The PDK used here is IHP SG13G2 with a modified .lib file: the timing, capacitance and power values were changed, while the .lef, .gds and wire RC files are unchanged. All results below are for the modified .lib, and differ from what the original PDK gives.

### src/rtl/can_bit_sampler_if.sv
// Bus between the CAN frame front-end (frame_detect/decoder side) and the bit sampler.
// master drives bus level and decoder controls; slave is the sampler.
interface can_bit_sampler_if;
  logic can_rx;
  logic sof_detect;
  logic destuff_en;
  logic frame_end;
  logic active;
  logic bit_valid;
  logic bit_data;
  logic stuff_bit;
  logic stuff_err;

  modport master (
    output can_rx, sof_detect, destuff_en, frame_end,
    input  active, bit_valid, bit_data, stuff_bit, stuff_err
  );

  modport slave (
    input  can_rx, sof_detect, destuff_en, frame_end,
    output active, bit_valid, bit_data, stuff_bit, stuff_err
  );
endinterface

### src/rtl/can_bit_sampler.sv
// CAN bit timing: hard sync on SOF, resync on recessive-to-dominant edges,
// single sample point per bit, de-stuffing and stuff/bus-idle checks.
module can_bit_sampler #(
  parameter int unsigned clk_speed_MHz      = 100,
  parameter int unsigned can_bit_rate_Kbits = 1000,
  parameter int unsigned sample_point_pct   = 75
) (
  input  logic             clk,
  input  logic             rst_n,
  can_bit_sampler_if.slave bus
);

  localparam int unsigned CLKS_PER_BIT = clk_speed_MHz * 1000 / can_bit_rate_Kbits;
  localparam int unsigned SAMPLE_CNT   = CLKS_PER_BIT * sample_point_pct / 100;
  localparam int unsigned CNT_W        = $clog2(CLKS_PER_BIT);
  localparam int unsigned RUN_W        = 3;
  localparam int unsigned REC_W        = 4;
  localparam int unsigned RUN_LIMIT    = 5;
  localparam int unsigned REC_LIMIT    = 11;

  typedef enum logic {
    IDLE   = 1'b0,
    ACTIVE = 1'b1
  } state_e;

  state_e             state_q, state_d;
  logic [CNT_W-1:0]   cnt_q, cnt_d;
  logic [RUN_W-1:0]   run_q, run_d;
  logic [REC_W-1:0]   rec_q, rec_d;
  logic [REC_W-1:0]   rec_next;
  logic               last_q, last_d;
  logic               rx_prev_q;
  logic               active_q, active_d;
  logic               bit_valid_q, bit_valid_d;
  logic               bit_data_q, bit_data_d;
  logic               stuff_bit_q, stuff_bit_d;
  logic               stuff_err_q, stuff_err_d;

  logic               fall_c;
  logic               sample_c;

  assign fall_c   = rx_prev_q & ~bus.can_rx;
  assign sample_c = (cnt_q == CNT_W'(SAMPLE_CNT));

  // State, counters and registered outputs
  always_ff @(posedge clk or negedge rst_n) begin
    if (!rst_n) begin
      state_q     <= IDLE;
      cnt_q       <= '0;
      run_q       <= '0;
      rec_q       <= '0;
      last_q      <= 1'b0;
      rx_prev_q   <= 1'b1;
      active_q    <= 1'b0;
      bit_valid_q <= 1'b0;
      bit_data_q  <= 1'b0;
      stuff_bit_q <= 1'b0;
      stuff_err_q <= 1'b0;
    end else begin
      state_q     <= state_d;
      cnt_q       <= cnt_d;
      run_q       <= run_d;
      rec_q       <= rec_d;
      last_q      <= last_d;
      rx_prev_q   <= bus.can_rx;
      active_q    <= active_d;
      bit_valid_q <= bit_valid_d;
      bit_data_q  <= bit_data_d;
      stuff_bit_q <= stuff_bit_d;
      stuff_err_q <= stuff_err_d;
    end
  end

  // Next state: bit timing, sampling, de-stuffing and frame termination
  always_comb begin
    state_d     = state_q;
    cnt_d       = cnt_q;
    run_d       = run_q;
    rec_d       = rec_q;
    rec_next    = rec_q;
    last_d      = last_q;
    active_d    = 1'b0;
    bit_valid_d = 1'b0;
    bit_data_d  = bit_data_q;
    stuff_bit_d = 1'b0;
    stuff_err_d = 1'b0;

    case (state_q)
      IDLE: begin
        cnt_d = '0;
        run_d = '0;
        rec_d = '0;
        // SOF arrives one cycle after the bus edge, hence the counter starts at 2
        if (bus.sof_detect) begin
          state_d  = ACTIVE;
          cnt_d    = CNT_W'(2);
          active_d = 1'b1;
        end
      end

      ACTIVE: begin
        active_d = 1'b1;
        cnt_d    = (cnt_q == CNT_W'(CLKS_PER_BIT - 1)) ? '0 : cnt_q + CNT_W'(1);
        if (fall_c) begin
          cnt_d = CNT_W'(1);
        end

        if (bus.frame_end) begin
          state_d = IDLE;
        end else if (sample_c) begin
          rec_next = bus.can_rx ? rec_q + REC_W'(1) : '0;
          rec_d    = rec_next;

          if (!bus.destuff_en) begin
            bit_valid_d = 1'b1;
            bit_data_d  = bus.can_rx;
            run_d       = '0;
          end else if (run_q < RUN_W'(RUN_LIMIT)) begin
            bit_valid_d = 1'b1;
            bit_data_d  = bus.can_rx;
            run_d       = (bus.can_rx == last_q) ? run_q + RUN_W'(1) : RUN_W'(1);
            last_d      = bus.can_rx;
          end else if (bus.can_rx != last_q) begin
            stuff_bit_d = 1'b1;
            run_d       = RUN_W'(1);
            last_d      = bus.can_rx;
          end else begin
            stuff_err_d = 1'b1;
            state_d     = IDLE;
          end

          // Eleven recessive samples in a row means the bus has gone idle
          if (rec_next == REC_W'(REC_LIMIT)) begin
            state_d = IDLE;
          end
        end
      end

      default: state_d = IDLE;
    endcase
  end

  assign bus.active    = active_q;
  assign bus.bit_valid = bit_valid_q;
  assign bus.bit_data  = bit_data_q;
  assign bus.stuff_bit = stuff_bit_q;
  assign bus.stuff_err = stuff_err_q;

endmodule

### src/flat_wrapper.sv
// flat-port wrapper written by rule: the top's interface ports become plain ports
module can_bit_sampler_flat 
#(
  parameter int unsigned clk_speed_MHz      = 100,
  parameter int unsigned can_bit_rate_Kbits = 1000,
  parameter int unsigned sample_point_pct   = 75
)
  (clk, rst_n, bus_can_rx, bus_sof_detect, bus_destuff_en, bus_frame_end, bus_active, bus_bit_valid, bus_bit_data, bus_stuff_bit, bus_stuff_err);
  can_bit_sampler_if bus_i ();
  input  logic clk;
  input  logic rst_n;
  input wire logic [$bits(bus_i.can_rx)-1:0] bus_can_rx;
  input wire logic [$bits(bus_i.sof_detect)-1:0] bus_sof_detect;
  input wire logic [$bits(bus_i.destuff_en)-1:0] bus_destuff_en;
  input wire logic [$bits(bus_i.frame_end)-1:0] bus_frame_end;
  output wire logic [$bits(bus_i.active)-1:0] bus_active;
  output wire logic [$bits(bus_i.bit_valid)-1:0] bus_bit_valid;
  output wire logic [$bits(bus_i.bit_data)-1:0] bus_bit_data;
  output wire logic [$bits(bus_i.stuff_bit)-1:0] bus_stuff_bit;
  output wire logic [$bits(bus_i.stuff_err)-1:0] bus_stuff_err;
  assign bus_i.can_rx = bus_can_rx;
  assign bus_i.sof_detect = bus_sof_detect;
  assign bus_i.destuff_en = bus_destuff_en;
  assign bus_i.frame_end = bus_frame_end;
  assign bus_active = bus_i.active;
  assign bus_bit_valid = bus_i.bit_valid;
  assign bus_bit_data = bus_i.bit_data;
  assign bus_stuff_bit = bus_i.stuff_bit;
  assign bus_stuff_err = bus_i.stuff_err;
  can_bit_sampler #(.clk_speed_MHz(clk_speed_MHz), .can_bit_rate_Kbits(can_bit_rate_Kbits), .sample_point_pct(sample_point_pct)) u_core (.clk(clk), .rst_n(rst_n), .bus(bus_i));
endmodule
### config.mk
export PLATFORM = ihp-sg13g2
export DESIGN_NAME = can_bit_sampler_flat
export DESIGN_NICKNAME = d
export VERILOG_FILES = /design/src/rtl/can_bit_sampler_if.sv /design/src/rtl/can_bit_sampler.sv /design/src/flat_wrapper.sv
export SDC_FILE = /design/constraint.sdc
export NUM_CORES = 1
export LEC_CHECK = 0
export BUFFER_PORTS_ARGS = -buffer_cell sg13g2_buf_2
export CAP_MARGIN = 20
export CORE_MARGIN = 20
export CORE_UTILIZATION = 40
export DETAILED_ROUTE_END_ITERATION = 16
export GPL_TIMING_DRIVEN = 0
export LIB_FILES = /design/modified/sg13g2_stdcell_typ_1p20V_25C.lib
export SLEW_MARGIN = 40
export SYNTH_ARGS = -nofsm -noshare
export SYNTH_HDL_FRONTEND = slang
export SYNTH_SLANG_ARGS = --single-unit
### constraint.sdc
create_clock -name clk -period 1.7 [get_ports clk]
set_input_delay 0.17 -clock clk [delete_from_list [all_inputs] [get_ports clk]]
set_output_delay 0.17 -clock clk [all_outputs]
set_load 0.05 [all_outputs]
### ihp-sg13g2_excerpts/config.mk
# From ihp-sg13g2/config.mk (excerpt)
# The design's config.mk overrides what is set with ?=.
export DONT_USE_CELLS += \
sg13g2_lgcp_1 \
sg13g2_sighold \
sg13g2_slgcp_1 \
sg13g2_dfrbp_2
export CORE_MARGIN ?= 17.5
export PLACE_DENSITY ?= 0.65
export MIN_ROUTING_LAYER    ?= Metal2
export MAX_ROUTING_LAYER    ?= Metal5
### ihp-sg13g2_excerpts/tech.lef
# From ihp-sg13g2/lef/sg13g2_tech.lef (excerpt)
LAYER Metal1
  TYPE ROUTING ;
  DIRECTION HORIZONTAL ;
  PITCH 0.42 ;
  WIDTH 0.16 ;
END Metal1
LAYER Metal2
  TYPE ROUTING ;
  DIRECTION VERTICAL ;
  PITCH 0.48 ;
  WIDTH 0.20 ;
END Metal2
LAYER Metal3
  TYPE ROUTING ;
  DIRECTION HORIZONTAL ;
  PITCH 0.42 ;
  WIDTH 0.20 ;
END Metal3
LAYER Metal4
  TYPE ROUTING ;
  DIRECTION VERTICAL ;
  PITCH 0.48 ;
  WIDTH 0.20 ;
END Metal4
LAYER Metal5
  TYPE ROUTING ;
  DIRECTION HORIZONTAL ;
  PITCH 0.42 ;
  WIDTH 0.20 ;
END Metal5
# From ihp-sg13g2/lef/sg13g2_stdcell.lef (excerpt)
SITE CoreSite
  CLASS CORE ;
  SIZE 0.48 BY 3.78 ;
END CoreSite
### ihp-sg13g2_excerpts/setRC.tcl
# From ihp-sg13g2/setRC.tcl (excerpt)
# Resistance in kohm and capacitance in pF, per um of wire. Final timing uses extracted values instead.
set_layer_rc -layer Metal2 -resistance 2.53519E-03 -capacitance 1.69121E-04
set_layer_rc -layer Metal3 -resistance 1.54329E-03 -capacitance 1.82832E-04
set_layer_rc -layer Metal4 -resistance 6.31424E-04 -capacitance 1.66454E-04
set_layer_rc -layer Metal5 -resistance 6.84051E-04 -capacitance 8.57431E-05
set_wire_rc -signal -resistance 2.07259E-03 -capacitance 1.73072E-04
set_wire_rc -clock -resistance 2.48603E-03 -capacitance 1.44812E-04
### ihp-sg13g2_excerpts/modified/cells.lib
/* Modified .lib (not the original IHP SG13G2 values) */
/* Excerpt of the modified library that the flow read. It holds, for a selection of cell families,
   the type with the most instances after synthesis of the first run. Some cells of the worst setup
   path after layout of the first run are included. Some of that path's arcs have their delay table,
   with only the index points near the path's slews and loads. Where several tables fit an arc's
   edges, the slowest sets its delay; tables that set no delay on this path are left out. The other
   tables are samples, cut to their first index points. Other cells, attributes and tables are
   omitted. */
/* /design/modified/sg13g2_stdcell_typ_1p20V_25C.lib (modified) */
library (sg13g2_stdcell_typ_1p20V_25C) {
  delay_model : table_lookup;
  capacitive_load_unit (1,pf);
  leakage_power_unit : "1pW";
  time_unit : "1ns";
  voltage_unit : "1V";
  input_threshold_pct_fall : 50;
  input_threshold_pct_rise : 50;
  nom_voltage : 1.2;
  output_threshold_pct_fall : 50;
  output_threshold_pct_rise : 50;
  slew_lower_threshold_pct_fall : 20;
  slew_lower_threshold_pct_rise : 20;
  slew_upper_threshold_pct_fall : 80;
  slew_upper_threshold_pct_rise : 80;
  power_lut_template (POWER_7x7ds1) {
    variable_1 : input_transition_time;
    variable_2 : total_output_net_capacitance;
  }
  lu_table_template (TIMING_DELAY_7x7ds1) {
    variable_1 : input_net_transition;
    variable_2 : total_output_net_capacitance;
  }
  power_lut_template (passive_POWER_7x1ds1) {
    variable_1 : input_transition_time;
  }
  cell (sg13g2_a21oi_1) {
    area : 9.072;
    cell_leakage_power : 67.5414;
    pin (Y) {
      direction : "output";
      function : "!((A1*A2)+B1)";
      timing () {
        related_pin : "A1";
        timing_sense : negative_unate;
        timing_type : combinational;
        cell_rise (TIMING_DELAY_7x7ds1) {
          index_1 ("0.0186, 0.0966");
          index_2 ("0.001, 0.0234");
          values ( \
            "0.0487866, 0.185851", \
            "0.0755537, 0.219608" \
          );
        }
      }
    }
    pin (A1) {
      direction : "input";
      capacitance : 0.00331531;
      rise_capacitance : 0.00328451;
      fall_capacitance : 0.00334611;
    }
    pin (A2) {
      direction : "input";
      capacitance : 0.00335444;
      rise_capacitance : 0.0034054;
      fall_capacitance : 0.00330348;
    }
    pin (B1) {
      direction : "input";
      capacitance : 0.00316612;
      rise_capacitance : 0.00324368;
      fall_capacitance : 0.00308857;
    }
  }
  cell (sg13g2_and2_1) {
    area : 9.072;
    cell_leakage_power : 72.9333;
    pin (X) {
      direction : "output";
      function : "(A*B)";
      internal_power () {
        related_pin : "B";
        rise_power (POWER_7x7ds1) {
          index_1 ("0.0186, 0.0966");
          index_2 ("0.001, 0.0234");
          values ( \
            "0.00937661, 0.00985955", \
            "0.00908078, 0.0095131" \
          );
        }
      }
    }
    pin (A) {
      direction : "input";
      capacitance : 0.00236458;
      rise_capacitance : 0.00236626;
      fall_capacitance : 0.00236289;
    }
    pin (B) {
      direction : "input";
      capacitance : 0.00235859;
      rise_capacitance : 0.00240823;
      fall_capacitance : 0.00230895;
    }
  }
  cell (sg13g2_and4_1) {
    area : 14.5152;
    pin (X) {
      direction : "output";
      function : "(A*B*C*D)";
      timing () {
        related_pin : "B";
        timing_sense : positive_unate;
        timing_type : combinational;
        cell_rise (TIMING_DELAY_7x7ds1) {
          index_1 ("0.0966, 0.174");
          index_2 ("0.001, 0.0234");
          values ( \
            "0.130348, 0.199652", \
            "0.149865, 0.220382" \
          );
        }
      }
    }
    pin (A) {
      direction : "input";
      capacitance : 0.00220389;
      rise_capacitance : 0.00219145;
      fall_capacitance : 0.00221632;
    }
    pin (B) {
      direction : "input";
      capacitance : 0.00232108;
      rise_capacitance : 0.00235314;
      fall_capacitance : 0.00228902;
    }
    pin (C) {
      direction : "input";
      capacitance : 0.00231681;
      rise_capacitance : 0.00235752;
      fall_capacitance : 0.00227609;
    }
    pin (D) {
      direction : "input";
      capacitance : 0.00232421;
      rise_capacitance : 0.0023737;
      fall_capacitance : 0.00227471;
    }
  }
  cell (sg13g2_buf_1) {
    area : 7.2576;
    pin (X) {
      direction : "output";
      function : "A";
      timing () {
        related_pin : "A";
        timing_sense : positive_unate;
        timing_type : combinational;
        cell_rise (TIMING_DELAY_7x7ds1) {
          index_1 ("0.0186, 0.0966");
          index_2 ("0.001, 0.0234, 0.039");
          values ( \
            "0.0417488, 0.0968646, 0.133468", \
            "0.0696984, 0.125352, 0.162015" \
          );
        }
      }
    }
    pin (A) {
      direction : "input";
      capacitance : 0.00194652;
      rise_capacitance : 0.00197175;
      fall_capacitance : 0.00192128;
    }
  }
  cell (sg13g2_buf_4) {
    area : 14.5152;
    cell_leakage_power : 259.763;
    pin (X) {
      direction : "output";
      function : "A";
    }
    pin (A) {
      direction : "input";
      capacitance : 0.00318385;
      rise_capacitance : 0.00331891;
      fall_capacitance : 0.00304879;
    }
  }
  cell (sg13g2_dfrbpq_1) {
    area : 48.9888;
    cell_leakage_power : 285.889;
    pin (Q) {
      direction : "output";
      function : "IQ";
      timing () {
        related_pin : "CLK";
        timing_sense : non_unate;
        timing_type : rising_edge;
        cell_rise (TIMING_DELAY_7x7ds1) {
          index_1 ("0.0186, 0.0966");
          index_2 ("0.001, 0.0234, 0.039");
          values ( \
            "0.182885, 0.259221, 0.3099", \
            "0.226843, 0.303851, 0.354667" \
          );
        }
      }
    }
    pin (CLK) {
      direction : "input";
      capacitance : 0.00221574;
      rise_capacitance : 0.00237548;
      fall_capacitance : 0.00202938;
      internal_power () {
        rise_power (passive_POWER_7x1ds1) {
          index_1 ("0.0186, 0.0966");
          values ( \
            "0.00806416, 0.00778216" \
          );
        }
      }
    }
    pin (D) {
      direction : "input";
      capacitance : 0.0011357;
      rise_capacitance : 0.00112762;
      fall_capacitance : 0.00114378;
    }
    pin (RESET_B) {
      direction : "input";
      capacitance : 0.00406933;
      rise_capacitance : 0.00407727;
      fall_capacitance : 0.0040627;
    }
    ff (IQ,IQN) {
      clear : "RESET_B'";
      clocked_on : "CLK";
      next_state : "D";
    }
  }
  cell (sg13g2_inv_1) {
    area : 5.4432;
    cell_leakage_power : 47.8824;
    pin (Y) {
      direction : "output";
      function : "!(A)";
      timing () {
        related_pin : "A";
        timing_sense : negative_unate;
        timing_type : combinational;
        cell_rise (TIMING_DELAY_7x7ds1) {
          index_1 ("0.0186, 0.0966, 0.174");
          index_2 ("0.001, 0.0234, 0.039");
          values ( \
            "0.024472, 0.101027, 0.152483", \
            "0.0474017, 0.151581, 0.205087", \
            "0.0588566, 0.191626, 0.251372" \
          );
        }
      }
    }
    pin (A) {
      direction : "input";
      capacitance : 0.00338359;
      rise_capacitance : 0.00344466;
      fall_capacitance : 0.00332254;
    }
  }
  cell (sg13g2_mux2_1) {
    area : 18.144;
    cell_leakage_power : 224.168;
    pin (X) {
      direction : "output";
      function : "(!S*A0)+(S*A1)";
      timing () {
        related_pin : "S";
        timing_sense : negative_unate;
        timing_type : combinational;
        when : "(A0 * !A1)";
        cell_rise (TIMING_DELAY_7x7ds1) {
          index_1 ("0.0966, 0.174");
          index_2 ("0.001, 0.0234, 0.039");
          values ( \
            "0.10867, 0.159293, 0.191191", \
            "0.123788, 0.174392, 0.206233" \
          );
        }
      }
    }
    pin (A0) {
      direction : "input";
      capacitance : 0.00286397;
      rise_capacitance : 0.0029077;
      fall_capacitance : 0.00282022;
    }
    pin (A1) {
      direction : "input";
      capacitance : 0.00297115;
      rise_capacitance : 0.00301471;
      fall_capacitance : 0.00292759;
    }
    pin (S) {
      direction : "input";
      capacitance : 0.00520182;
      rise_capacitance : 0.00524949;
      fall_capacitance : 0.00515415;
    }
  }
  cell (sg13g2_nand3_1) {
    area : 9.072;
    cell_leakage_power : 39.2332;
    pin (Y) {
      direction : "output";
      function : "!(A*B*C)";
    }
    pin (A) {
      direction : "input";
      capacitance : 0.00230382;
      rise_capacitance : 0.00233259;
      fall_capacitance : 0.00227504;
    }
    pin (B) {
      direction : "input";
      capacitance : 0.00240759;
      rise_capacitance : 0.00249193;
      fall_capacitance : 0.00232326;
    }
    pin (C) {
      direction : "input";
      capacitance : 0.00238334;
      rise_capacitance : 0.0024802;
      fall_capacitance : 0.00228647;
    }
  }
  cell (sg13g2_nand3b_1) {
    area : 12.7008;
    pin (Y) {
      direction : "output";
      function : "!(!A_N*B*C)";
      timing () {
        related_pin : "B";
        timing_sense : negative_unate;
        timing_type : combinational;
        cell_fall (TIMING_DELAY_7x7ds1) {
          index_1 ("0.0966, 0.174");
          index_2 ("0.001, 0.0234, 0.039");
          values ( \
            "0.0591504, 0.164935, 0.233401", \
            "0.0715516, 0.187639, 0.257367" \
          );
        }
      }
    }
    pin (A_N) {
      direction : "input";
      capacitance : 0.00177805;
      rise_capacitance : 0.00180202;
      fall_capacitance : 0.00175407;
    }
    pin (B) {
      direction : "input";
      capacitance : 0.00237847;
      rise_capacitance : 0.00246303;
      fall_capacitance : 0.0022939;
    }
    pin (C) {
      direction : "input";
      capacitance : 0.00239187;
      rise_capacitance : 0.00248892;
      fall_capacitance : 0.00229482;
    }
  }
  cell (sg13g2_nor2_1) {
    area : 7.2576;
    cell_leakage_power : 38.1448;
    pin (Y) {
      direction : "output";
      function : "!(A+B)";
      internal_power () {
        related_pin : "B";
        rise_power (POWER_7x7ds1) {
          index_1 ("0.0186, 0.0966");
          index_2 ("0.001, 0.0234");
          values ( \
            "0.00178203, 0.00211535", \
            "0.00171549, 0.00191327" \
          );
        }
      }
    }
    pin (A) {
      direction : "input";
      capacitance : 0.00346638;
      rise_capacitance : 0.00343389;
      fall_capacitance : 0.00349887;
    }
    pin (B) {
      direction : "input";
      capacitance : 0.00332773;
      rise_capacitance : 0.00341176;
      fall_capacitance : 0.00324369;
    }
  }
  cell (sg13g2_nor2b_1) {
    area : 9.072;
    pin (Y) {
      direction : "output";
      function : "!(A+!B_N)";
      timing () {
        related_pin : "B_N";
        timing_sense : positive_unate;
        timing_type : combinational;
        cell_rise (TIMING_DELAY_7x7ds1) {
          index_1 ("0.0966, 0.174, 0.3294");
          index_2 ("0.001, 0.0234");
          values ( \
            "0.098049, 0.220396", \
            "0.1181, 0.240615", \
            "0.146624, 0.269879" \
          );
        }
      }
    }
    pin (A) {
      direction : "input";
      capacitance : 0.00333277;
      rise_capacitance : 0.00341701;
      fall_capacitance : 0.00324852;
    }
    pin (B_N) {
      direction : "input";
      capacitance : 0.00258316;
      rise_capacitance : 0.00261759;
      fall_capacitance : 0.00254874;
    }
  }
  cell (sg13g2_o21ai_1) {
    area : 9.072;
    cell_leakage_power : 56.988;
    pin (Y) {
      direction : "output";
      function : "!((A1+A2)*B1)";
      timing () {
        related_pin : "A1";
        timing_sense : negative_unate;
        timing_type : combinational;
        cell_rise (TIMING_DELAY_7x7ds1) {
          index_1 ("0.0186, 0.0966, 0.174");
          index_2 ("0.001, 0.0234");
          values ( \
            "0.0748625, 0.250462", \
            "0.10679, 0.286756", \
            "0.12755, 0.317817" \
          );
        }
      }
    }
    pin (A1) {
      direction : "input";
      capacitance : 0.00310183;
      rise_capacitance : 0.00318705;
      fall_capacitance : 0.00301661;
    }
    pin (A2) {
      direction : "input";
      capacitance : 0.00307335;
      rise_capacitance : 0.00324534;
      fall_capacitance : 0.00290137;
    }
    pin (B1) {
      direction : "input";
      capacitance : 0.00295286;
      rise_capacitance : 0.00303565;
      fall_capacitance : 0.00287007;
    }
  }
  cell (sg13g2_or2_1) {
    area : 9.072;
    cell_leakage_power : 66.6391;
    pin (X) {
      direction : "output";
      function : "(A+B)";
      timing () {
        related_pin : "A";
        timing_sense : positive_unate;
        timing_type : combinational;
        cell_rise (TIMING_DELAY_7x7ds1) {
          index_1 ("0.0186, 0.0966, 0.174");
          index_2 ("0.001, 0.0234, 0.039");
          values ( \
            "0.076095, 0.16516, 0.223795", \
            "0.126266, 0.216038, 0.274744", \
            "0.158621, 0.249566, 0.308217" \
          );
        }
      }
    }
    pin (A) {
      direction : "input";
      capacitance : 0.002765;
      rise_capacitance : 0.00275442;
      fall_capacitance : 0.00277557;
    }
    pin (B) {
      direction : "input";
      capacitance : 0.00257277;
      rise_capacitance : 0.00263084;
      fall_capacitance : 0.0025147;
    }
  }
  cell (sg13g2_xor2_1) {
    area : 14.5152;
    cell_leakage_power : 92.4085;
    pin (X) {
      direction : "output";
      function : "(A^B)";
      timing () {
        related_pin : "A";
        timing_sense : non_unate;
        timing_type : combinational;
        cell_rise (TIMING_DELAY_7x7ds1) {
          index_1 ("0.0186, 0.0966");
          index_2 ("0.001, 0.0234, 0.039");
          values ( \
            "0.0704714, 0.2288, 0.33724", \
            "0.104808, 0.26852, 0.377312" \
          );
        }
      }
    }
    pin (A) {
      direction : "input";
      capacitance : 0.00620489;
      rise_capacitance : 0.00627874;
      fall_capacitance : 0.00613103;
    }
    pin (B) {
      direction : "input";
      capacitance : 0.00554646;
      rise_capacitance : 0.00563411;
      fall_capacitance : 0.00545881;
    }
  }
}
The following results are with the modified .lib, not the original.
## The excerpt's cells in the synthesized netlist of the first run

Cells by type:

| library cell | number | area (um^2) |
|---|---|---|
| dfrbpq_1 | 22 | 1077.8 |
| nor2_1 | 12 | 87.1 |
| and2_1 | 10 | 90.7 |
| o21ai_1 | 9 | 81.6 |
| nand3_1 | 8 | 72.6 |
| inv_1 | 8 | 43.5 |
| nor2b_1 | 7 | 63.5 |
| and4_1 | 4 | 58.1 |
| xor2_1 | 4 | 58.1 |
| a21oi_1 | 4 | 36.3 |
| mux2_1 | 3 | 54.4 |
| buf_4 | 2 | 29.0 |
| or2_1 | 2 | 18.1 |
| buf_1 | 2 | 14.5 |
| nand3b_1 | 1 | 12.7 |
| other types (10) | 25 | 297.6 |
| total | 123 | 2095.6 |

## Worst setup path after layout of the first run, arc by arc

With extracted wires. A load is pins plus wire; the timer also models wire resistance, so a delay can differ from the table's value at that load.

| start of the path | value |
|---|---|
| kind | reg2reg |
| launch clock arrival | 0.1510 ns |

Arcs:

| library cell | arc | transitions | wire delay to the input (ns) | input transition (ns) | fanout | output load (pF) | cell delay (ns) |
|---|---|---|---|---|---|---|---|
| dfrbpq_1 | CLK->Q | rise->rise | 0.0000 | 0.0332 | 4 | 0.0234 | 0.2674 |
| nor2b_1 | B_N->Y | rise->rise | 0.0003 | 0.1181 | 3 | 0.0117 | 0.1618 |
| and4_1 | B->X | rise->rise | 0.0001 | 0.1056 | 1 | 0.0033 | 0.1396 |
| buf_1 | A->X | rise->rise | 0.0000 | 0.0335 | 3 | 0.0116 | 0.0733 |
| buf_1 | A->X | rise->rise | 0.0001 | 0.0469 | 8 | 0.0375 | 0.1399 |
| nand3b_1 | B->Y | rise->fall | 0.0004 | 0.1328 | 2 | 0.0159 | 0.1382 |
| mux2_1 | S->X | fall->rise | 0.0004 | 0.1172 | 1 | 0.0039 | 0.1192 |

| at the end point | value |
|---|---|
| arrival | 1.1918 ns |
| required time | 1.7178 ns |
| slack | 0.5260 ns |

The following results are with the modified .lib, not the original.
==> results of run 1 <==
[layer usage]
| layer | vias to the layer above | track usage [%] |
|---|---|---|
| Metal2 | 414 | 11.5 |
| Metal4 | 0 | 0 |
| Metal1 | 479 | - |
| Metal5 | - | 0 |
| Metal3 | 23 | 5.65 |
[sequential cells by signal, summed over array words and instances, names as in the netlist]
signal and flops:
u_core.bus.bit_valid 1, u_core.bus.active 1, u_core.rx_prev_q 1, u_core.bus.bit_data 1
u_core.bus.stuff_bit 1, u_core.cnt_q 7, u_core.state_q 1, u_core.last_q 1
u_core.run_q 3, u_core.bus.stuff_err 1, u_core.rec_q 4
[worst paths after layout]
| kind | from | endpoint | cells past startpoint |
|---|---|---|---|
| worst min register to register | u_core.bus.bit_data$_DFFE_PN0P_ | u_core.bus.bit_data$_DFFE_PN0P_ | 1 |
| worst max-delay path | u_core.cnt_q[3]$_DFF_PN0_ | u_core.bus.bit_data$_DFFE_PN0P_ | 6 |
| worst min-delay path | bus_can_rx | u_core.rx_prev_q$_DFF_PN1_ | 2 |
| max in group asynchronous | rst_n | u_core.bus.active$_DFF_PN0_ | 3 |
| min in group asynchronous | rst_n | u_core.run_q[0]$_DFFE_PN0P_ | 2 |
| worst max register to register | u_core.cnt_q[3]$_DFF_PN0_ | u_core.bus.bit_data$_DFFE_PN0P_ | 6 |
[metrics by stage]
stage          total power (uW)  hold WS (ps)  instance area (um^2)  instances  worst slack (ps)
2_1_floorplan               584           284                  2100        123               708
3_3_place_gp                604           300                  2180        132               615
3_5_place_dp                609           303                  2220        138               553
4_1_cts                     812           139                  2310        145               529
5_1_grt                     838           144                  2310        145               411
6_report                    804           144                  2310        145               526
[report_power, final]
group / switching, uW / total (uW) / internal (uW)
sequential: 8.05 / 534 / 526
combinational: 42.6 / 70.1 / 27.6
clock: 98.8 / 199 / 100
[logic make-up (layout without fill, tap and decap cells)]
kind of cell           Yosys count  in the layout
XOR/XNOR                         7              7
AO/OA/AOI/OAI                   14             14
AND/OR/NAND/NOR                 63             63
flip-flops                      22             22
buffers and inverters           14             36
multiplexers                     3              3
[cell type report]
class / instances / share of cell area, %
flip-flops and latches: 22 / 46.6
repair buffers: 15 / 5.42
clock buffers: 7 / 3.92
inverters: 8 / 1.88
multi-input cells: 87 / 37.7
plain buffers: 6 / 4.47
[cells in the final DEF (no fill, tap or decap)]
cell           synthesis  layout
nand2_1                8       8
o21ai_1                9       9
dfrbpq_1              22      22
or2_1                  2       2
inv_1                  8       8
nor3_2                 1       1
mux2_1                 3       3
a21oi_1                4       4
nand3_1                8       8
buf_16                 1       1
xor2_1                 4       4
nor3_1                 4       4
and2_1                10      10
nand3b_1               1       1
buf_1                  2       8
nand4_1                4       4
buf_4                  2       7
and3_1                 1       1
a21o_1                 1       1
or4_1                  1       1
buf_2                  0      11
xnor2_1                3       3
nor2_1                12      12
dlygate4sd1_1          1       1
nor2b_1                7       7
and4_1                 4       4
[critical path: stages, from the launching register on]
cell	delay [ps]
dfrbpq_1	270
nor2b_1	160
and4_1	140
buf_1	70
buf_1	140
nand3b_1	140
mux2_1	120
==> results.json, run 1 <==
{
  "status": "complete, no violations",
  "synth_seq_cells": 22,
  "detail_route.wl_per_cell_um": 23.1,
  "biggest_area_contributors_in_the_synthesized_netlist": "dfrbpq_1 (51%), and2_1 (4.3%), nor2_1 (4.2%)",
  "die-height_um": 112,
  "clkSinkCount": 22,
  "cts_tree": "done",
  "area_share_of_the_leading_cell_type_in_the_synthesized_netlist_pct": 51.4,
  "synth_warnings": 1,
  "drtAntennaViolNets": 0,
  "grt_setup_unrepaired": "no",
  "routed_via_density": 6.32,
  "muxShareOfSynthArea_pct": 2.60,
  "grt_max_degree": 9,
  "num_tap_cells": 0,
  "io_buffer_count": 9,
  "cts_setup_buffers": 0,
  "first_pass_iters": 4,
  "dpl.hpwl_um": 2490,
  "yosys.area_share.simple_pct": 27.9,
  "post_synth_instance_area_mm2": 0.00210,
  "cts.clk_slew.worst_paths_ps": 30,
  "syn2layout_area_growth_pct": 10.3,
  "drv_cap": 0,
  "worstSetupStartpointType": "flop",
  "reg2reg_slack_ps": 530,
  "final.setup_skew_ps": 5.26,
  "holdBufCountCts": 0,
  "cts.htree.levels": 2,
  "layout.core_utilization_pct": 47.2,
  "tritoncts.num_buffers": 5,
  "setup_violation_total_in_the_final_timing_report": 0,
  "via_count_of_the_first_global_routing_pass": 901,
  "power.leakage_uw": 0.0751,
  "first_iter_violations": 31,
  "max_freq_mhz": 852,
  "fanout_violations": 0,
  "grt_antenna_before_repair": 0,
  "peak_ir_drop_on_the_vdd_network_uv": 1590,
  "worstSetupEndpointType": "flop",
  "coreArea_mm2": 0.00490,
  "synth.top_cells.by_count": "dfrbpq_1 (22), nor2_1 (12), and2_1 (10), o21ai_1 (9)",
  "via_count": 916,
  "yosys.area.top_type": "dfrbpq_1",
  "synth.distinct_cells": 25,
  "power.density_cell_area_mw_per_mm2": 348,
  "grt.total_usage_pct": 4.09,
  "io-pin-count": 11,
  "min_period_over_period_pct": 69.1,
  "metal4WireLength_um": 70,
  "drive_gt1_share_pct": 13.8,
  "initial_core_utilization_pct": 42.8,
  "multi_input_comb_area_um2": 871,
  "worst_slew_margin_rel_pct": 89.3,
  "top_layer_used": "Metal4",
  "synth-compound-area-share_pct": 6.23,
  "min_path_type": "in2reg",
  "cts_resized": 0,
  "gpl.final_weighted_congestion": 0.464,
  "fin_setup_tns_ps": 0,
  "timing_max_transition_violations_final": 0,
  "synth.net_count": 129,
  "drt_wl_total_um": 3350,
  "worst_pin_slew_ps": 268,
  "num_antenna_cells": 0,
  "routed-wl-metal3_um": 1400,
  "yosysMostFrequentCell": "dfrbpq_1",
  "avgSynthCellArea_um2": 17.0,
  "combinational_family_with_the_most_area_after_synthesis": "simple AND/OR/NAND/NOR gates",
  "number_of_hold_violations_in_the_final_report": 0,
  "worst_skew_late_latency_ps": 150,
  "area_enclosed_by_the_die_boundary_mm2": 0.0126,
  "cts-root-to-sink-buffers": 2,
  "grt_first_pass_wirelength_um": 5550,
  "timing.critical_path.required_ps": 1720,
  "syn-instance-count": 123,
  "final-seq-area_mm2": 0.00108,
  "wl_metal2_um": 1880,
  "yosys.area_share.xor_xnor_pct": 4.85,
  "grt-ovfl-total": 0,
  "fillCellCount": 309,
  "placementRows": 18,
  "ys_seq_area_share_pct": 51.4,
  "cts-root-buf": "buf_4",
  "critical_path_data_arrival_time_ps": 1190,
  "criticalPathCategory": "reg2reg",
  "drc": 0,
  "finalNetCount": 151,
  "die_width_um": 112,
  "period_minus_slack_ps": 1170,
  "path_max_fanout": 8,
  "synth-main-ff-cell": "dfrbpq_1"
}
Note: power is estimated with default switching activity, not from simulation.
==> inputs of run 2 (changes only) <==
- clock period: 1.7 -> 1 ns (I/O delays scaled with it)
The following results are with the modified .lib, not the original.
==> run 2 against run 1 <==
  * Largest cell class unchanged
  * Sequential power is 71% higher
  * Critical endpoint is now u_core.run_q[0]$_DFFE_PN0P_
  * Critical path type unchanged
  * Cell count up 20%
  * Non-clock buffer count rose by 29
  * Global-route usage up 0.34 points
  * Sequential share of layout area down 4.3 points
  * Clock skew grew 1.2 ps
  * Clock power grew 73%
==> results.json, run 2 (synthesis gave the netlist of run 1 again) <==
{
  "timing_max_transition_violations_final": 0,
  "worst_hold_startpoint": "bus_can_rx",
  "total_power_uw": 1390,
  "biggestRegsByFlops": "u_core.cnt_q x7, u_core.rec_q x4, u_core.run_q x3",
  "grt_max_degree": 9,
  "critPathLaunch": "u_core.last_q$_DFFE_PN0P_",
  "clkSinkCount": 22,
  "via_count": 1075,
  "grt_first_pass_wirelength_um": 6030,
  "first_pass_iters": 4,
  "gpl.final_weighted_congestion": 0.464,
  "grt-ovfl-total": 0,
  "hold_end": "u_core.rx_prev_q$_DFF_PN1_",
  "drv_cap": 0,
  "largest_reg_flops": 7,
  "setup_violation_total_in_the_final_timing_report": 0,
  "drc": 0,
  "net_load_switching_power_uw": 267,
  "min_path_type": "in2reg",
  "power.density_cell_area_mw_per_mm2": 541,
  "dpl.hpwl_um": 2490,
  "initial_core_utilization_pct": 42.8,
  "worstSetupEndpointType": "flop",
  "wl_metal2_um": 2100,
  "critical_path_data_arrival_time_ps": 990,
  "status": "complete, no violations",
  "routed_via_density": 6.18,
  "period_minus_slack_ps": 990,
  "area_enclosed_by_the_die_boundary_mm2": 0.0126,
  "drive_gt1_share_pct": 20.7,
  "worst_slew_margin_rel_pct": 88.8,
  "num_tap_cells": 0,
  "worst_pin_slew_ps": 280,
  "io-pin-count": 11,
  "num_antenna_cells": 0,
  "tritoncts.num_buffers": 5,
  "reg2reg_slack_ps": 10,
  "reg2regPathDepth": 5,
  "finalNetCount": 180,
  "peak_ir_drop_on_the_vdd_network_uv": 4450,
  "metal4WireLength_um": 272,
  "detail_route.wl_per_cell_um": 22.7,
  "path_max_fanout": 2,
  "seq_power_share_pct": 65.5,
  "final.setup_skew_ps": 6.48,
  "worst_skew_late_latency_ps": 150,
  "die-height_um": 112,
  "timing.critical_path.required_ps": 1000,
  "drtAntennaViolNets": 0,
  "layout.cells.most_common": "buf_1",
  "drt_wl_total_um": 3940,
  "cts.htree.levels": 2,
  "clkPwrFrac_pct": 24.7,
  "layout.core_utilization_pct": 52.6,
  "largest_register": "u_core.cnt_q",
  "number_of_hold_violations_in_the_final_report": 0,
  "cts-root-to-sink-buffers": 2,
  "max_freq_mhz": 1010,
  "min_period_over_period_pct": 99.0,
  "holdBufCountCts": 0,
  "layout.cells.non_filler": 174,
  "die_width_um": 112,
  "cts.clk_slew.worst_paths_ps": 40,
  "power.leakage_uw": 0.0723,
  "placementRows": 18,
  "grt_antenna_before_repair": 0,
  "worst_hold_path.num_cells": 2,
  "criticalPathCategory": "reg2reg",
  "via_count_of_the_first_global_routing_pass": 974,
  "dp_cells": 138,
  "coreArea_mm2": 0.00490,
  "syn2layout_area_growth_pct": 22.9,
  "worstSetupStartpointType": "flop",
  "power.combinational.fraction_pct": 9.8,
  "routed-wl-metal3_um": 1570,
  "netSwitchingFraction_pct": 19.2,
  "rr_startpoint": "u_core.last_q$_DFFE_PN0P_",
  "highest_count_cells_in_the_layout_ignoring_fill_and_taps": "buf_1 (32), dfrbpq_1 (16), buf_2 (15)",
  "cts_tree": "done",
  "cts-root-buf": "buf_4",
  "io_buffer_count": 9,
  "grt.total_usage_pct": 4.43,
  "intPower_uw": 1130,
  "endpoint_of_the_worst_register_to_register_path": "u_core.run_q[0]$_DFFE_PN0P_",
  "fanout_violations": 0,
  "first_iter_violations": 54,
  "grt_setup_unrepaired": "yes"
}
## run 2: cell types whose count changed in the layout (fill, tap and decap cells not counted), sizes merged
cell / change
buf: +29
## run 2: worst max-delay path by stage
stage / end / cells after the start
6_report: u_core.run_q[0]$_DFFE_PN0P_ / 5
5_1_grt: u_core.run_q[2]$_DFFE_PN0P_ / 6
4_1_cts: u_core.run_q[0]$_DFFE_PN0P_ / 5
3_5_place_dp: u_core.bus.bit_data$_DFFE_PN0P_ / 7
3_3_place_gp: u_core.bus.bit_data$_DFFE_PN0P_ / 6
2_1_floorplan: u_core.run_q[0]$_DFFE_PN0P_ / 4
## run 2: per-stage QoR
step / setup TNS, ps / area [um^2] / setup slack, ps / hold WS, ps
floorplan: 0 / 2100 / 7.65 / 214
global placement: -382 / 2180 / -85.1 / 230
detailed placement: -766 / 2220 / -147 / 233
CTS: 0 / 2450 / 4.93 / 68.6
global route: -141 / 2570 / -35.0 / 74.4
finish: 0 / 2570 / 10.2 / 73.5
## run 2: critical path: stages, from the launching register on
cell	delay [ps]
dfrbpq_2	220
xor2_1	150
buf_2	100
nor3_2	40
or4_1	280
o21ai_1	50
## run 2: repair_timing
item                                   in CTS  in global routing
endpoints found under the hold margin       0                  0
pin swaps                                   4                  9
cloned                                      0                  0
gates resized for setup                    12                  4
setup endpoints to repair                  11                  8
setup buffers                              15                 18
## run 2: cell type report
cell class                 count  area (um^2)
sequential                    22         1090
buffer                         4         88.9
clock buffer                   7         90.7
multi-input combinational     87          889
timing repair buffer          46          374
fill                         285         2320
inverter                       8         43.5
## run 2: power by group through the flow
stage	clock, uW	combinational, uW	sequential (uW)
2_1_floorplan	0	71.6	921
3_3_place_gp	0	111	916
3_5_place_dp	0	119	917
4_1_cts	353	124	911
5_1_grt	383	150	913
6_report	344	136	911
## run 2: layer usage
layer | part of all wire (%) | global-route usage, % | up-vias
Metal1 | - | - | 533
Metal2 | 53 | 12.6 | 486
Metal3 | 40 | 6.03 | 56
Metal4 | 6.9 | 0 | 0
Metal5 | 0 | 0 | -
==> inputs of run 3 (changes only) <==
- ABC_AREA: not set -> 1
The following results are with the modified .lib, not the original.
==> run 3 against run 2 <==
  * Clock power is 2% higher
  * Sequential share of layout area increased by 4.3 points
  * Non-clock buffer count down 35
  * Wire length is 20% lower
  * Critical endpoint is now u_core.rec_q[2]$_DFFE_PN0P_
==> results.json, run 3 <==
{
  "status": "complete, no violations",
  "cts-root-to-sink-buffers": 2,
  "largest_register": "u_core.cnt_q",
  "grt_first_pass_wirelength_um": 5320,
  "worst_skew_late_latency_ps": 150,
  "timing.critical_path.required_ps": 1020,
  "fin_setup_tns_ps": 0,
  "reg2regPathDepth": 7,
  "cts-root-buf": "buf_4",
  "biggest_area_contributors_in_the_synthesized_netlist": "dfrbpq_1 (51%), nand2_1 (14%), nand3_1 (6.0%)",
  "power.combinational.fraction_pct": 11.2,
  "grt-ovfl-total": 0,
  "num_tap_cells": 0,
  "synth_seq_cells": 22,
  "cp_slowest_stage_delay_ps": 240,
  "synth-main-ff-cell": "dfrbpq_1",
  "number_of_hold_violations_in_the_final_report": 0,
  "io-pin-count": 11,
  "detailedPlace.worstSlack_ps": 167,
  "routed_via_density": 5.86,
  "num_antenna_cells": 0,
  "seq_power_share_pct": 64.6,
  "biggestRegsByFlops": "u_core.cnt_q x7, u_core.rec_q x4, u_core.run_q x3",
  "worstSetupPathDepth": 7,
  "placementRows": 18,
  "min_path_type": "in2reg",
  "largest_reg_flops": 7,
  "initial_core_utilization_pct": 43.0,
  "detail_route.wl_per_cell_um": 19.2,
  "final.setup_skew_ps": 4.47,
  "cts_resized": 0,
  "timing_max_transition_violations_final": 0,
  "area_share_of_the_leading_cell_type_in_the_synthesized_netlist_pct": 51.2,
  "grt_antenna_before_repair": 0,
  "coreArea_mm2": 0.00490,
  "syn-instance-count": 144,
  "grt_setup_unrepaired": "no",
  "cp_cell_sequence": "inv_4 > nor2_1 > nand4_1 > nand2_2 > inv_4 > nand2_1 > nand2_1",
  "criticalPathCategory": "reg2reg",
  "critical_path_data_arrival_time_ps": 860,
  "path_max_fanout": 8,
  "power.leakage_uw": 0.0755,
  "via_count": 967,
  "ys_seq_area_share_pct": 51.2,
  "worstSetupEndpointType": "flop",
  "synth_warnings": 1,
  "io_buffer_count": 10,
  "post_synth_instance_area_mm2": 0.00210,
  "drive_gt1_share_pct": 21.2,
  "highest_count_cells_in_the_layout_ignoring_fill_and_taps": "nand2_1 (42), dfrbpq_1 (22), nand3_1 (14)",
  "avgSynthCellArea_um2": 14.6,
  "layout.cells.most_common": "nand2_1",
  "fanout_violations": 0,
  "drt_wl_total_um": 3170,
  "first_iter_violations": 51,
  "clkPwrFrac_pct": 24.2,
  "wl_metal2_um": 1670,
  "first_pass_iters": 4,
  "finalWorstSetupSlack_ps": 168,
  "setup_violation_total_in_the_final_timing_report": 0,
  "drc": 0,
  "worst_hold_path.num_cells": 2,
  "postPlaceCellArea_mm2": 0.00222,
  "area_enclosed_by_the_die_boundary_mm2": 0.0127,
  "worst_slew_margin_rel_pct": 93.1,
  "worstSetupStartpointType": "flop",
  "drtAntennaViolNets": 0,
  "grt_max_degree": 9,
  "via_count_of_the_first_global_routing_pass": 968,
  "intPower_uw": 1140,
  "synth.net_count": 150,
  "finalNetCount": 171,
  "cts_tree": "done",
  "tritoncts.num_buffers": 5,
  "min_period_over_period_pct": 83.2,
  "clkSinkCount": 22,
  "gpl.final_weighted_congestion": 0.466,
  "dpl.hpwl_um": 2460,
  "net_load_switching_power_uw": 303,
  "netSwitchingFraction_pct": 21.0,
  "yosysMostFrequentCell": "nand2_1",
  "critical_path_buf_inv_count": 2,
  "synth.distinct_cells": 19,
  "syn2layout_area_growth_pct": 10.0,
  "power.density_cell_area_mw_per_mm2": 624,
  "grt.total_usage_pct": 3.84,
  "drv_cap": 0,
  "yosys.area.top_type": "dfrbpq_1",
  "peak_ir_drop_on_the_vdd_network_uv": 4900,
  "postLayoutCellArea_mm2": 0.00232,
  "synth.top_cells.by_count": "nand2_1 (42), dfrbpq_1 (22), nand3_1 (14), inv_1 (12), nand2b_1 (11)",
  "cts.clk_slew.worst_paths_ps": 30,
  "period_minus_slack_ps": 832,
  "worst_pin_slew_ps": 174,
  "max_freq_mhz": 1200,
  "cts_setup_buffers": 0,
  "metal4WireLength_um": 137,
  "die_width_um": 113,
  "cts.htree.levels": 2,
  "die-height_um": 113,
  "fillCellCount": 306,
  "holdBufCountCts": 0,
  "routed-wl-metal3_um": 1370,
  "slowest_stage": "dfrbpq_1",
  "critPathTopFamily": "simple AND/OR/NAND/NOR gates"
}
## run 3: worst register-to-register path, delay by kind of cell (launching register included)
kind,cells,stage delay [ps]
DFF,1,240
buffers and inverters,2,100
and+or+nand+nor,5,370
## run 3: worst paths after layout
check / end / from / slack (ps)
worst min register to register: u_core.bus.bit_data$_DFFE_PN0P_ / u_core.bus.bit_data$_DFFE_PN0P_ / 290
max in group asynchronous: u_core.bus.bit_valid$_DFF_PN0_ / rst_n / 560
worst max register to register: u_core.rec_q[2]$_DFFE_PN0P_ / u_core.cnt_q[3]$_DFF_PN0_ / 170
worst min-delay path: u_core.bus.active$_DFF_PN0_ / bus_sof_detect / 80
min in group asynchronous: u_core.run_q[2]$_DFFE_PN0P_ / rst_n / 200
worst max-delay path: u_core.rec_q[2]$_DFFE_PN0P_ / u_core.cnt_q[3]$_DFF_PN0_ / 170
## run 3: cell families after synthesis
kind of cell | after synthesis | share of synthesized area, %
AND/OR/NAND/NOR | 97 | 38.9
flip-flops | 22 | 51.2
buffers and inverters | 19 | 6.81
AO/OA/AOI/OAI | 4 | 1.72
XOR/XNOR | 2 | 1.38
## run 3: per-layer routing
metal,global-route usage [%],share of wire [%],vias to the layer above
Metal5,0,0,-
Metal4,0.232,4.3,0
Metal3,5.94,43,28
Metal2,9.71,53,431
Metal1,-,-,508
## run 3: through the flow
step	instances	power, uW	utilization [%]	hold slack, ps
finish	165	1440	47.3	84.4
global route	165	1510	47.3	83.2
CTS	165	1450	47.3	81.9
detailed placement	158	1100	45.4	247
global placement	154	1100	44.8	242
floorplan	144	1050	-	160
## run 3: power by group through the flow
| stage | combinational (uW) | sequential [uW] | clock, uW |
|---|---|---|---|
| finish | 161 | 933 | 350 |
| global route | 184 | 936 | 391 |
| global placement | 156 | 940 | 0 |
| detailed placement | 161 | 941 | 0 |
| floorplan | 105 | 947 | 0 |
| CTS | 162 | 933 | 360 |
## run 3: layout make-up
class	instances	area (um^2)	area share, %
timing repair buffer	14	120	5.17
multi-input combinational	103	884	38.2
clock buffer	7	90.7	3.92
inverter	18	120	5.17
buffer	1	23.6	1.02
sequential	22	1080	46.6
